--- src/rtl/uart_tx_arbiter.sv ---
// rtl/uart_tx_arbiter.sv - round-robin arbiter sharing one uart_tx among N_REQ byte producers
// Optional feature macro UART_ARB_LOCK_EN adds req_lock so a requester can hold the grant.
module uart_tx_arbiter #(
    parameter int  N_REQ    = 4,
    parameter int  DATA_W   = 8,
    parameter int  BUSY_TMO = 16,
    localparam int ID_W     = (N_REQ > 1) ? $clog2(N_REQ) : 1,
    localparam int TMO_W    = $clog2(BUSY_TMO)
) (
    input  logic                      clk,
    input  logic                      rst,
    input  logic [N_REQ-1:0]          req_valid,
    input  logic [N_REQ*DATA_W-1:0]   req_data,
    output logic [N_REQ-1:0]          req_ready,
    output logic [DATA_W-1:0]         tx_data,
    output logic                      tx_start,
    input  logic                      tx_busy,
    output logic [ID_W-1:0]           grant_id,
    output logic                      ctrl_busy,
`ifdef UART_ARB_LOCK_EN
    input  logic [N_REQ-1:0]          req_lock,
`endif
    output logic                      err_tmo
);

    localparam int IDX_W = ID_W + 1;

    typedef enum logic [1:0] {IDLE, WAIT_BUSY, WAIT_DONE} state_t;

    state_t            state, state_nxt;
    logic [ID_W-1:0]   rr_ptr;
    logic [ID_W-1:0]   sel;
    logic [IDX_W-1:0]  idx;
    logic              found;
    logic              accept;
    logic              tmo_hit;
    logic [TMO_W-1:0]  tmo_cnt;
`ifdef UART_ARB_LOCK_EN
    logic              lock_act;
`endif

    // Scan downwards so the requester closest to rr_ptr is the last (winning) assignment.
    always_comb begin
        found = 1'b0;
        sel   = '0;
        idx   = '0;
        for (int k = N_REQ - 1; k >= 0; k--) begin
            idx = {1'b0, rr_ptr} + IDX_W'(k);
            if (idx >= IDX_W'(N_REQ)) begin
                idx = idx - IDX_W'(N_REQ);
            end
            if (req_valid[idx[ID_W-1:0]]) begin
                found = 1'b1;
                sel   = idx[ID_W-1:0];
            end
        end
`ifdef UART_ARB_LOCK_EN
        if (lock_act) begin
            found = req_valid[grant_id];
            sel   = grant_id;
        end
`endif
    end

    assign accept    = (state == IDLE) && !tx_busy && found;
    assign tmo_hit   = (state == WAIT_BUSY) && !tx_busy && (tmo_cnt == TMO_W'(BUSY_TMO - 1));
    assign ctrl_busy = (state != IDLE);

    always_comb begin
        req_ready = '0;
        if (accept) begin
            req_ready[sel] = 1'b1;
        end
    end

    always_comb begin
        state_nxt = state;
        case (state)
            IDLE:      if (accept) state_nxt = WAIT_BUSY;
            WAIT_BUSY: begin
                if (tx_busy) begin
                    state_nxt = WAIT_DONE;
                end else if (tmo_hit) begin
                    state_nxt = IDLE;
                end
            end
            WAIT_DONE: if (!tx_busy) state_nxt = IDLE;
            default:   state_nxt = IDLE;
        endcase
    end

    always_ff @(posedge clk) begin
        if (rst) begin
            state    <= IDLE;
            rr_ptr   <= '0;
            tmo_cnt  <= '0;
            tx_data  <= '0;
            tx_start <= 1'b0;
            grant_id <= '0;
            err_tmo  <= 1'b0;
`ifdef UART_ARB_LOCK_EN
            lock_act <= 1'b0;
`endif
        end else begin
            state    <= state_nxt;
            tx_start <= accept;
            err_tmo  <= tmo_hit;
            if (accept) begin
                tx_data  <= req_data[int'(sel)*DATA_W +: DATA_W];
                grant_id <= sel;
                rr_ptr   <= (sel == ID_W'(N_REQ - 1)) ? '0 : sel + 1'b1;
                tmo_cnt  <= '0;
`ifdef UART_ARB_LOCK_EN
                lock_act <= req_lock[sel];
`endif
            end else if (state == WAIT_BUSY) begin
                // Holds at the terminal count; cleared again once back in IDLE.
                if (tmo_cnt != TMO_W'(BUSY_TMO - 1)) begin
                    tmo_cnt <= tmo_cnt + 1'b1;
                end
            end else begin
                tmo_cnt <= '0;
            end
        end
    end

endmodule

--- config.mk ---
export PLATFORM = asap7
export DESIGN_NAME = uart_tx_arbiter
export DESIGN_NICKNAME = d
export VERILOG_FILES = /design/src/rtl/uart_tx_arbiter.sv
export SDC_FILE = /design/constraint.sdc
export NUM_CORES = 1
export LEC_CHECK = 0
export BUFFER_PORTS_ARGS = -buffer_cell BUFx2_ASAP7_75t_R
export CAP_MARGIN = 20
export CORE_MARGIN = 1
export CORE_UTILIZATION = 52
export CORNER = WC
export DETAILED_ROUTE_END_ITERATION = 16
export GPL_TIMING_DRIVEN = 0
export PLACE_DENSITY = 0.83
export SYNTH_ARGS = -nofsm -noshare
export SYNTH_HDL_FRONTEND = slang
export SYNTH_SLANG_ARGS = --single-unit
export TNS_END_PERCENT = 1
--- constraint.sdc ---
# times in ps, capacitances in fF
create_clock -name clk -period 580 [get_ports clk]
set_clock_uncertainty 5 [all_clocks]
set_input_delay 29 -clock clk [delete_from_list [all_inputs] [get_ports clk]]
set_output_delay 29 -clock clk [all_outputs]
set_load 1 [all_outputs]
======== Word-level counts from Yosys, hierarchy flattened ========
Cells that the tools add are included.
storage, ports and cells
  word-level logic and storage cells ...... 75
  output and inout port bits .............. 17
  flip-flop bits (word level) ............. 20
cells by class
  $lt $le $gt $ge ......................... 10
  reduce and logical (&&, ||, !) cells .... 10
  shifts and indexed selects .............. 1
  bitwise operators ....................... 1
  add/subtract/negate cells ............... 9
  equality and inequality tests ........... 8
  muxes and demuxes ....................... 29
operator list
  kind                 number
  $shiftx 32x6->8      1
  $mux 2               13
  $lt 2x3->1 const B   5
  $ge 3x3->1 const B   3
  $mux 1               9
  $bmux 1 s2           4
  $sub 2x1->2 const B  4
  $add 2x2->3 const B  2
  $pmux 2 s3           1
  $logic_and 1x1->1    5
  $add 4x1->4 const B  1
  $eq 2x2->1 const B   2
  $eq 4x4->1 const B   1
  $mux 4               1
  $ne 2x2->1 const B   2
  $ne 4x4->1 const B   1
  $add 2x1->3 const B  1
  $ge 2x3->1 const B   1
  $ne 3x3->1 const B   1
  $reduce_and 3->1     1
  $reduce_or 3->1      1
  $add 2x1->2 const B  1
  $demux 1 s2          1
  $eq 2x1->1 const B   1
  other kinds (5)      5

======== Depth between registers and ports, before layout ========
Gate-level depths: netlist of run 1.
  depth in word-level cells ............... 14
  gate-level depth with buffers ........... 6
  gate-level depth less buffers ........... 5

======== Worst setup path before layout of run 1 ========
Ideal clock, no wire load.
  kind .................................... register -> register
  from .................................... register rr_ptr[0]
  to ...................................... register tx_data[2]
  arrival ................................. 356.2 ps
  buffers on the path ..................... 0
  clock period less this slack ............ 390.1 ps
  cell stages (with the launch flop) ...... 6
  required time ........................... 546.0 ps
  path slack .............................. 189.9 ps
  library setup time ...................... 29.0 ps
  path through ............................ DFFHQNx1 > AND3x1 > AO221x1 > NOR3x1 > AND3x1 > AO222x2
on the way
  longest elaborated chain between the ends .. 10
  elaborated cells on any way between the ends .. 33
  classes of those cells .................. 7 x add/sub; 4 x order compare; 1 x shift; 20 x mux; 1 x reduce/logical
RTL lines
  element                                                      RTL line  RTL
  start: declaration                                           31        logic [ID_W-1:0] rr_ptr;
  start signal: assignment                                     111       rr_ptr <= (sel == ID_W'(N_REQ - 1)) ? '0 : sel + 1'b1;
  $add 2x2->3                                                  48        idx = {1'b0, rr_ptr} + IDX_W'(k);
  $ge 3x3->1 / $sub 2x1->2 (equally long branches)             49, 50
  $mux 2                                                       49        if (idx >= IDX_W'(N_REQ)) begin
  $bmux 1 s2                                                   52        if (req_valid[idx[ID_W-1:0]]) begin
  $mux 1 (not written as such)                                 52
  $mux 2 / $mux 1 (equally long branches) (4 in a row)         52
  $shiftx 32x6->8 / $logic_and 1x1->1 (equally long branches)  109, 65
  end signal: assignment                                       109       tx_data <= req_data[int'(sel)*DATA_W +: DATA_W];
  end: declaration                                             15        output logic [DATA_W-1:0] tx_data,
Several ways; a longest one is shown, not always the timed one. The select of a mux whose other input is x is not followed.
A chain may end at the register's enable or synchronous reset.

======== Worst setup path in the final report of run 1 ========
  from .................................... register rr_ptr[1]
  to ...................................... output req_ready[1]
on the way
  longest elaborated chain between the ends .. 14
  elaborated cells on any way between the ends .. 38
  classes of those cells .................. 7 x add/sub; 6 x order compare; 23 x mux; 2 x reduce/logical
RTL lines
  element                                                                RTL line  RTL
  $add 2x2->3                                                            48
  $ge 3x3->1 / $sub 2x1->2 (equally long branches)                       49, 50
  $mux 2                                                                 49
  $bmux 1 s2                                                             52
  $mux 1 (not written as such)                                           52
  $mux 2 (4 in a row)                                                    52
  $lt 2x3->1 (not written as such) / $ge 2x1->1 (equally long branches)  72        req_ready[sel] = 1'b1;
  $logic_and 1x1->1 (not written as such)                                72
  $mux 1 (not written as such)                                           72
  $demux 1 s2                                                            72
  $mux 4 (*)                                                             71        if (accept) begin
  end: declaration                                                       14        output logic [N_REQ-1:0] req_ready,
Every way passes the cells marked *; elsewhere a longest branch is shown, timed or not. The select of a mux whose other input is x is not followed.

==> results.json, run 1 <==
{
  "path_clk_slew_ps": 59,
  "vias": 1725,
  "viasPerCell": 6.71,
  "worst_pin_slew_ps": 110,
  "root_buffer": "BUFx2",
  "fin_cells": 257,
  "utilization_pct": 69.1,
  "final.setup.worst_slack_ps": 90.6,
  "rows": 22,
  "hold_path_class": "primary input to flip-flop",
  "layout-drive-gt1-share_pct": 52.6,
  "wl_um": 432,
  "slew_viol_final": 0,
  "cp_max_fo": 9,
  "netlist_top_cells_area": "DFFHQNx1 (31%), OA211x2 (11%), AO21x1 (6.5%)",
  "drc": 0,
  "numCtsBuffers": 3,
  "vdd_ir_drop_max_mv": 1.14,
  "final-hold-violation-count": 0,
  "wl_m3_um": 195,
  "grt_pass1_vias": 1635,
  "relSlewSlack_pct": 65.8,
  "fmax_mhz": 2040,
  "clock-sinks": 20,
  "place_inst": 250,
  "first_pass_iters": 3,
  "crit_path_start_kind": "flip-flop",
  "synth_seq_cells": 20,
  "status": "finished clean",
  "die_w_um": 8.03,
  "layout_common_cells": "BUFx2 (68), INVx1 (23), DFFHQNx1 (20)",
  "grt_max_degree": 13,
  "worst_path_most_repeated_cell": "INVx1",
  "ys_types": 30,
  "grt_usage_pct": 8.36,
  "insertion_delay_ps": 72,
  "dp_hpwl_um": 358,
  "synth_top_area_share_pct": 30.9,
  "wl_per_cell_um": 1.68,
  "synth_fp_nets": 191,
  "cts_setup_buffers": 0,
  "tns_ps": 0,
  "slowest_delay_ps": 121,
  "portBuffers": 54,
  "syn_inst": 152,
  "maxCapViolCount": 0,
  "setup_viol": 0,
  "synth_async_sr_flop_share_pct": 0,
  "critPathCaptureType": "primary output",
  "n_antenna_cell": 0,
  "ys.flop_type": "DFFHQNx1",
  "area_delta_synth_final_pct": 30.3,
  "crit_slowest_cell": "DFFHQNx1",
  "routed.top_layer": "M5",
  "clockBufferDepth": 2,
  "ant_nets": 0,
  "htreeDepth": 1,
  "synth_seq_area_share_pct": 30.9,
  "synth_area_um2": 18.9,
  "gp_congestion": 0.480,
  "power_mw": 0.0846,
  "grt_pass1_wl_um": 710,
  "m4_length_um": 47,
  "cts_tree": "built",
  "p_leak_nw": 288,
  "ioPinCount": 56,
  "synth-warning-count": 1,
  "synth_largest_area_cell": "DFFHQNx1",
  "die_h_um": 8.03,
  "critPathKind": "flip-flop to primary output",
  "num-nets-final": 253,
  "fin_crit_sh_pct": 84.4,
  "worstPathCellList": "INVx1, AND4x1, NOR3x1, OR3x1, INVx1, BUFx2",
  "start_util_pct": 53.0,
  "rsz0062_at_grt": "no",
  "final_common_cell": "BUFx2",
  "avgSynthCellArea_um2": 0.124,
  "drt-m2-wl_um": 156,
  "cp.arrival_ps": 455,
  "dieArea_um2": 64.4,
  "core_um2": 35.6,
  "fin_crit_ps": 489,
  "dp_slack_ps": 160,
  "worstPathRequired_ps": 546,
  "drt-initial-drc-count": 27,
  "grt-ovfl-total": 0,
  "p_per_area_mw_per_mm2": 3440
}
==> timing repair <==
action	4_1_cts	5_1_grt
gates resized for setup	0	0
hold endpoints to repair	5	0
hold buffers	3	0
setup endpoints to repair	0	0
==> routing by layer <==
metal  up-vias  GRT usage, %
M3         121          15.2
M5           0          4.63
M4          37          3.84
M1         686             -
M6           0             0
M7           -             0
M2         881          17.5
==> cells in the mapped netlist, types with 2 or more instances <==
library cell / n
AOI21x1: 2
XOR2x2: 2
OAI21x1: 2
AND4x1: 2
AOI221x1: 2
INVx1: 23
NOR2x1: 7
AO221x1: 5
OA211x2: 18
OA21x2: 4
AO21x1: 14
AOI211x1: 2
OR3x1: 2
NAND2x1: 3
AO32x1: 3
BUFx2: 8
AND3x1: 9
OR4x1: 2
DFFHQNx1: 20
AO222x2: 5
AND2x2: 8
==> worst max-delay path: cells and delay by family, from the launching register on <==
kind,cells,cell delay [ps]
flops,1,120
buf+inv,3,86
simple gates,3,178
==> cell type report <==
class / count / area, um^2
timing repair buffer: 57 / 4.16
tap: 44 / 1.28
clock inverter: 1 / 0.0729
clock buffer: 3 / 0.219
fill: 204 / 11.0
multi-input combinational: 100 / 11.3
inverter: 23 / 1.01
buffer: 9 / 0.729
sequential: 20 / 5.83
==> through the flow <==
stage               hold WS (ps)  area (um^2)
detailed placement          56.4         24.1
CTS                         4.58         24.6
global placement            55.5         24.1
global route                1.15         24.6
finish                      5.09         24.6
floorplan                   26.9         18.9
==> state kept, by name, summed over array words and instances, names as in the netlist <==
signal / count
tx_start: 1
state: 2
rr_ptr: 2
err_tmo: 1
grant_id: 2
tx_data: 8
tmo_cnt: 4
==> report_power, final <==
part	switching [mW]	leakage (nW)	internal (mW)
clock network	0.0103	3.89	0.00478
registers	0.00194	53.4	0.0358
logic	0.0139	230	0.0175
total	0.0262	288	0.0581
==> kinds of logic after synthesis <==
| group | count (synthesis) | synth area share [%] |
|---|---|---|
| flip-flops | 20 | 30.9 |
| AO/OA/AOI/OAI | 59 | 38.5 |
| buffers and inverters | 32 | 9.19 |
| AND/OR/NAND/NOR | 38 | 18.9 |
| XOR/XNOR | 3 | 2.55 |
==> final timing paths <==
kind,startpoint,end,slack [ps],cells after the start
setup reg to reg,rr_ptr[0]$_SDFFE_PP0P_,tx_data[3]$_SDFFE_PP0P_,151,5
setup / recovery,rr_ptr[1]$_SDFFE_PP0P_,req_ready[1],91,6
hold / removal,req_data[16],tx_data[0]$_SDFFE_PP0P_,5,3
hold reg to reg,grant_id[1]$_SDFFE_PP0P_,grant_id[1]$_SDFFE_PP0P_,80,1
(Power assumes the default switching activity.)
==> run 2, diff against run 1 <==
Settings changed: CORE_UTILIZATION 52 to 50, PLACE_DENSITY 0.83 to 0.8.
Clock period 580 ps to 500 ps, I/O delays scaled along.
==> results.json, run 2 (synthesis results as in run 1) <==
{
  "tns_ps": 0,
  "hp-start": "rst",
  "ant_nets": 0,
  "grt_max_degree": 11,
  "grt_pass1_vias": 1626,
  "hold_path_class": "primary input to flip-flop",
  "vias": 1655,
  "cp_max_fo": 9,
  "wl_m3_um": 172,
  "wl_per_cell_um": 1.60,
  "final_common_cell": "BUFx2",
  "portBuffers": 54,
  "m4_length_um": 41,
  "reg_top3": "tx_data (8), tmo_cnt (4)",
  "die_w_um": 8.15,
  "area_delta_synth_final_pct": 30.3,
  "drc": 0,
  "cts_tree": "built",
  "first_pass_iters": 4,
  "grt_pass1_wl_um": 673,
  "dieArea_um2": 66.3,
  "worst_pin_slew_ps": 104,
  "fmax_mhz": 2110,
  "regMostFlops": "tx_data",
  "setup_viol": 0,
  "rsz0062_at_grt": "no",
  "p_leak_nw": 288,
  "relSlewSlack_pct": 67.5,
  "crit_start": "rr_ptr[1]$_SDFFE_PP0P_",
  "vdd_ir_drop_max_mv": 1.30,
  "wl_um": 412,
  "p_per_area_mw_per_mm2": 3890,
  "final-hold-violation-count": 0,
  "maxCapViolCount": 0,
  "numCtsBuffers": 3,
  "clock-sinks": 20,
  "die_h_um": 8.15,
  "fin_crit_sh_pct": 95.0,
  "num-nets-final": 254,
  "core_um2": 36.2,
  "ioPinCount": 56,
  "critPathCaptureType": "primary output",
  "grt-ovfl-total": 0,
  "insertion_delay_ps": 67,
  "worstPathRequired_ps": 470,
  "placed_area_um2": 24.1,
  "critPathKind": "flip-flop to primary output",
  "rows": 22,
  "dp_hpwl_um": 343,
  "finalInstanceArea_um2": 24.6,
  "n_antenna_cell": 0,
  "routed.top_layer": "M5",
  "drt-m2-wl_um": 156,
  "root_buffer": "BUFx2",
  "slew_viol_final": 0,
  "path_clk_slew_ps": 49,
  "grt_usage_pct": 7.77,
  "cp.arrival_ps": 445,
  "start_util_pct": 52.1,
  "crit_path_start_kind": "flip-flop",
  "timing.rr.start": "rr_ptr[0]$_SDFFE_PP0P_",
  "gp_congestion": 0.485,
  "htreeDepth": 1,
  "viasPerCell": 6.44,
  "drt-initial-drc-count": 41,
  "fin_crit_ps": 475,
  "layout-drive-gt1-share_pct": 52.6,
  "clockBufferDepth": 2,
  "layout_common_cells": "BUFx2 (69), INVx1 (23), DFFHQNx1 (20)",
  "status": "finished clean",
  "largest_register_ffs": 8
}
run 2: power by group:
group | internal [mW] | switching, mW
Clock | 0.00487 | 0.0104
Sequential | 0.0415 | 0.00218
Combinational | 0.0205 | 0.0160
Total | 0.0669 | 0.0285
run 2: final timing paths:
check                                           endpoint  slack [ps]  depth (start not counted)
worst min register to register   tmo_cnt[3]$_SDFFE_PP0P_          82                          1
worst min-delay path            grant_id[1]$_SDFFE_PP0P_           9                          3
worst max-delay path                        req_ready[1]          25                          6
worst max register to register   tx_data[6]$_SDFFE_PP0P_          76                          5
run 2: critical path, stage by stage, from the launching register on:
cell and delay [ps]:
DFFHQNx1 114, INVx1 44, AND4x1 65, NOR3x1 54, OR3x1 58, INVx1 14
BUFx2 27
run 2: metal layers:
layer  up-vias  track usage, %
M7           -               0
M6           0               0
M5           0            5.07
M4          38            3.03
M3         110            13.3
M2         820            17.2
M1         687               -
run 2: metrics by stage:
step | setup slack, ps | instances | hold slack (ps) | utilization (%) | power [mW]
global route | 4.92 | 257 | 6.81 | 67.9 | 0.0992
global placement | 82.4 | 250 | 52.3 | 66.5 | 0.0810
finish | 25.2 | 257 | 8.69 | 67.9 | 0.0957
CTS | 16.0 | 256 | 8.95 | 67.7 | 0.0958
detailed placement | 80.2 | 250 | 52.5 | 66.5 | 0.0815
floorplan | 110 | 152 | 22.9 | - | 0.0713
run 2: timing repair:
item                       4_1_cts  5_1_grt
setup endpoints to repair        0        1
hold buffers                     3        0
hold endpoints to repair         5        0
setup buffers                    0        1
gates resized for setup          0        0
run 2: layout make-up:
| type | count | area [um^2] |
|---|---|---|
| Tap cell | 44 | 1.28 |
| Timing Repair Buffer | 58 | 4.23 |
| Clock buffer | 3 | 0.219 |
| Sequential cell | 20 | 5.83 |
| Buffer | 9 | 0.729 |
| Multi-Input combinational cell | 100 | 11.3 |
| Fill cell | 200 | 11.6 |
| Inverter | 23 | 1.01 |
==> run 3, diff against run 2 <==
Settings changed: CORE_ASPECT_RATIO set to 0.8.
==> results.json, run 3 (synthesis results as in run 1) <==
{
  "crit_slowest_cell": "DFFHQNx1",
  "holdPathEnd": "err_tmo$_SDFF_PP0_",
  "layout_common_cells": "BUFx2 (72), INVx1 (23), DFFHQNx1 (20)",
  "grt-ovfl-total": 0,
  "grt.m3_usage_pct": 16.0,
  "die_w_um": 8.87,
  "critPathCaptureType": "primary output",
  "critPathKind": "flip-flop to primary output",
  "p_per_area_mw_per_mm2": 4020,
  "drt-initial-drc-count": 31,
  "first_pass_iters": 2,
  "crit_path_start_kind": "flip-flop",
  "regMostFlops": "tx_data",
  "grtUsagem4_pct": 3.58,
  "r2r_slack_ps": 72,
  "ioPinCount": 56,
  "slew_viol_final": 0,
  "critPathBufInv": 3,
  "viasPerCell": 7.01,
  "worstRegToRegCells": 6,
  "worst_pin_slew_ps": 91.2,
  "maxCapViolCount": 0,
  "grt.busiest_layer": "M2",
  "cts_tree": "built",
  "setup_viol": 0,
  "dieArea_um2": 66.5,
  "wl_per_cell_um": 1.77,
  "worstPathRequired_ps": 470,
  "hp-start": "tx_busy",
  "rsz0062_at_grt": "no",
  "ant_nets": 0,
  "worstPathCellList": "INVx1, AND4x1, NOR3x2, OR3x1, INVx1, BUFx2",
  "hold_path_class": "primary input to flip-flop",
  "portBuffers": 54,
  "root_buffer": "BUFx2",
  "p_leak_nw": 293,
  "vias": 1802,
  "fin_crit_sh_pct": 96.3,
  "rows": 20,
  "final-hold-violation-count": 0,
  "path_clk_slew_ps": 59,
  "drc": 0,
  "core_um2": 36.7,
  "fmax_mhz": 2080,
  "grt_use_m2_pct": 17.5,
  "grt_usage_pct": 8.14,
  "largest_register_ffs": 8,
  "tns_ps": 0,
  "layout-drive-gt1-share_pct": 53.9,
  "grt_pass1_wl_um": 709,
  "grt_max_degree": 13,
  "clockBufferDepth": 2,
  "hold_depth": 4,
  "dp_slack_ps": 76.3,
  "wl_um": 454,
  "relSlewSlack_pct": 71.5,
  "status": "finished clean",
  "worst_path_most_repeated_cell": "INVx1",
  "cp_top_family": "simple AND/OR/NAND/NOR gates",
  "n_antenna_cell": 0,
  "clock-sinks": 20,
  "reg_top3": "tx_data (8), tmo_cnt (4)",
  "gp_congestion": 0.509,
  "final.setup.worst_slack_ps": 18.3,
  "vdd_ir_drop_max_mv": 1.41,
  "timing.rr.start": "rr_ptr[1]$_SDFFE_PP0P_",
  "dp_hpwl_um": 375,
  "htreeDepth": 1,
  "start_util_pct": 51.4,
  "grt_pass1_vias": 1728,
  "r2r-end": "tx_data[3]$_SDFFE_PP0P_",
  "cp_max_fo": 9,
  "num-nets-final": 257,
  "slowest_delay_ps": 119,
  "fin_crit_ps": 482,
  "area_delta_synth_final_pct": 32.0,
  "numCtsBuffers": 3,
  "die_h_um": 7.50,
  "final_common_cell": "BUFx2",
  "cp.arrival_ps": 452,
  "insertion_delay_ps": 72
}
run 3: cell types whose count changed in the layout (fill, tap and decap cells not counted):
cell,delta
BUFx2,+3
NOR3x1,-1
INVx3,+1
NOR3x2,+1
run 3: timing repair:
item / 4_1_cts / 5_1_grt
hold buffers: 4 / 1
endpoints found under the setup margin: 0 / 1
setup buffers: 0 / 2
gates resized for setup: 0 / 1
endpoints found under the hold margin: 5 / 1
run 3: layout make-up:
cell class	count	area [um^2]
clock buffer	3	0.219
tap	40	1.17
fill	207	11.8
inverter	23	1.01
clock inverter	1	0.0729
sequential	20	5.83
multi-input combinational	100	11.4
timing repair buffer	61	4.45
buffer	9	0.729
run 3: through the flow:
stage	cells	total power, mW	instance area, um^2	hold slack [ps]	util (%)
after global placement	246	0.0811	24.0	52.4	65.3
after floorplan	152	0.0713	18.9	22.9	-
final	257	0.100	24.9	2.30	67.8
after global routing	257	0.103	24.9	1.05	67.8
after CTS	254	0.0992	24.6	0.496	66.9
after detailed placement	246	0.0820	24.0	52.4	65.3
run 3: how the worst max path moves through the flow:
stage                      startpoint                      end  slack (ps)  cells after the start
2_1_floorplan  rr_ptr[0]$_SDFFE_PP0P_  tx_data[2]$_SDFFE_PP0P_         110                      5
3_3_place_gp   rr_ptr[0]$_SDFFE_PP0P_  tx_data[7]$_SDFFE_PP0P_          84                      5
3_5_place_dp   rr_ptr[0]$_SDFFE_PP0P_  tx_data[7]$_SDFFE_PP0P_          76                      5
4_1_cts        rr_ptr[1]$_SDFFE_PP0P_             req_ready[1]           6                      6
5_1_grt        rr_ptr[1]$_SDFFE_PP0P_             req_ready[1]           4                      6
6_report       rr_ptr[1]$_SDFFE_PP0P_             req_ready[1]          18                      6
run 3: where the power goes:
group | total, mW | internal, mW | switching (mW)
sequential | 0.0438 | 0.0415 | 0.00221
clock | 0.0181 | 0.00557 | 0.0125
combinational | 0.0382 | 0.0210 | 0.0169
total | 0.100 | 0.0681 | 0.0317
run 3: tightest hold or removal path, delay by kind of cell:
family                 cells  cell delay, ps
buffers and inverters      3              60
AND/OR/NAND/NOR            1              25
run 3: layer usage:
layer  part of all wire, %  wire, um
M7                       0         0
M6                       0         0
M5                     5.9        27
M4                     9.7        44
M3                      48       217
M2                      36       165
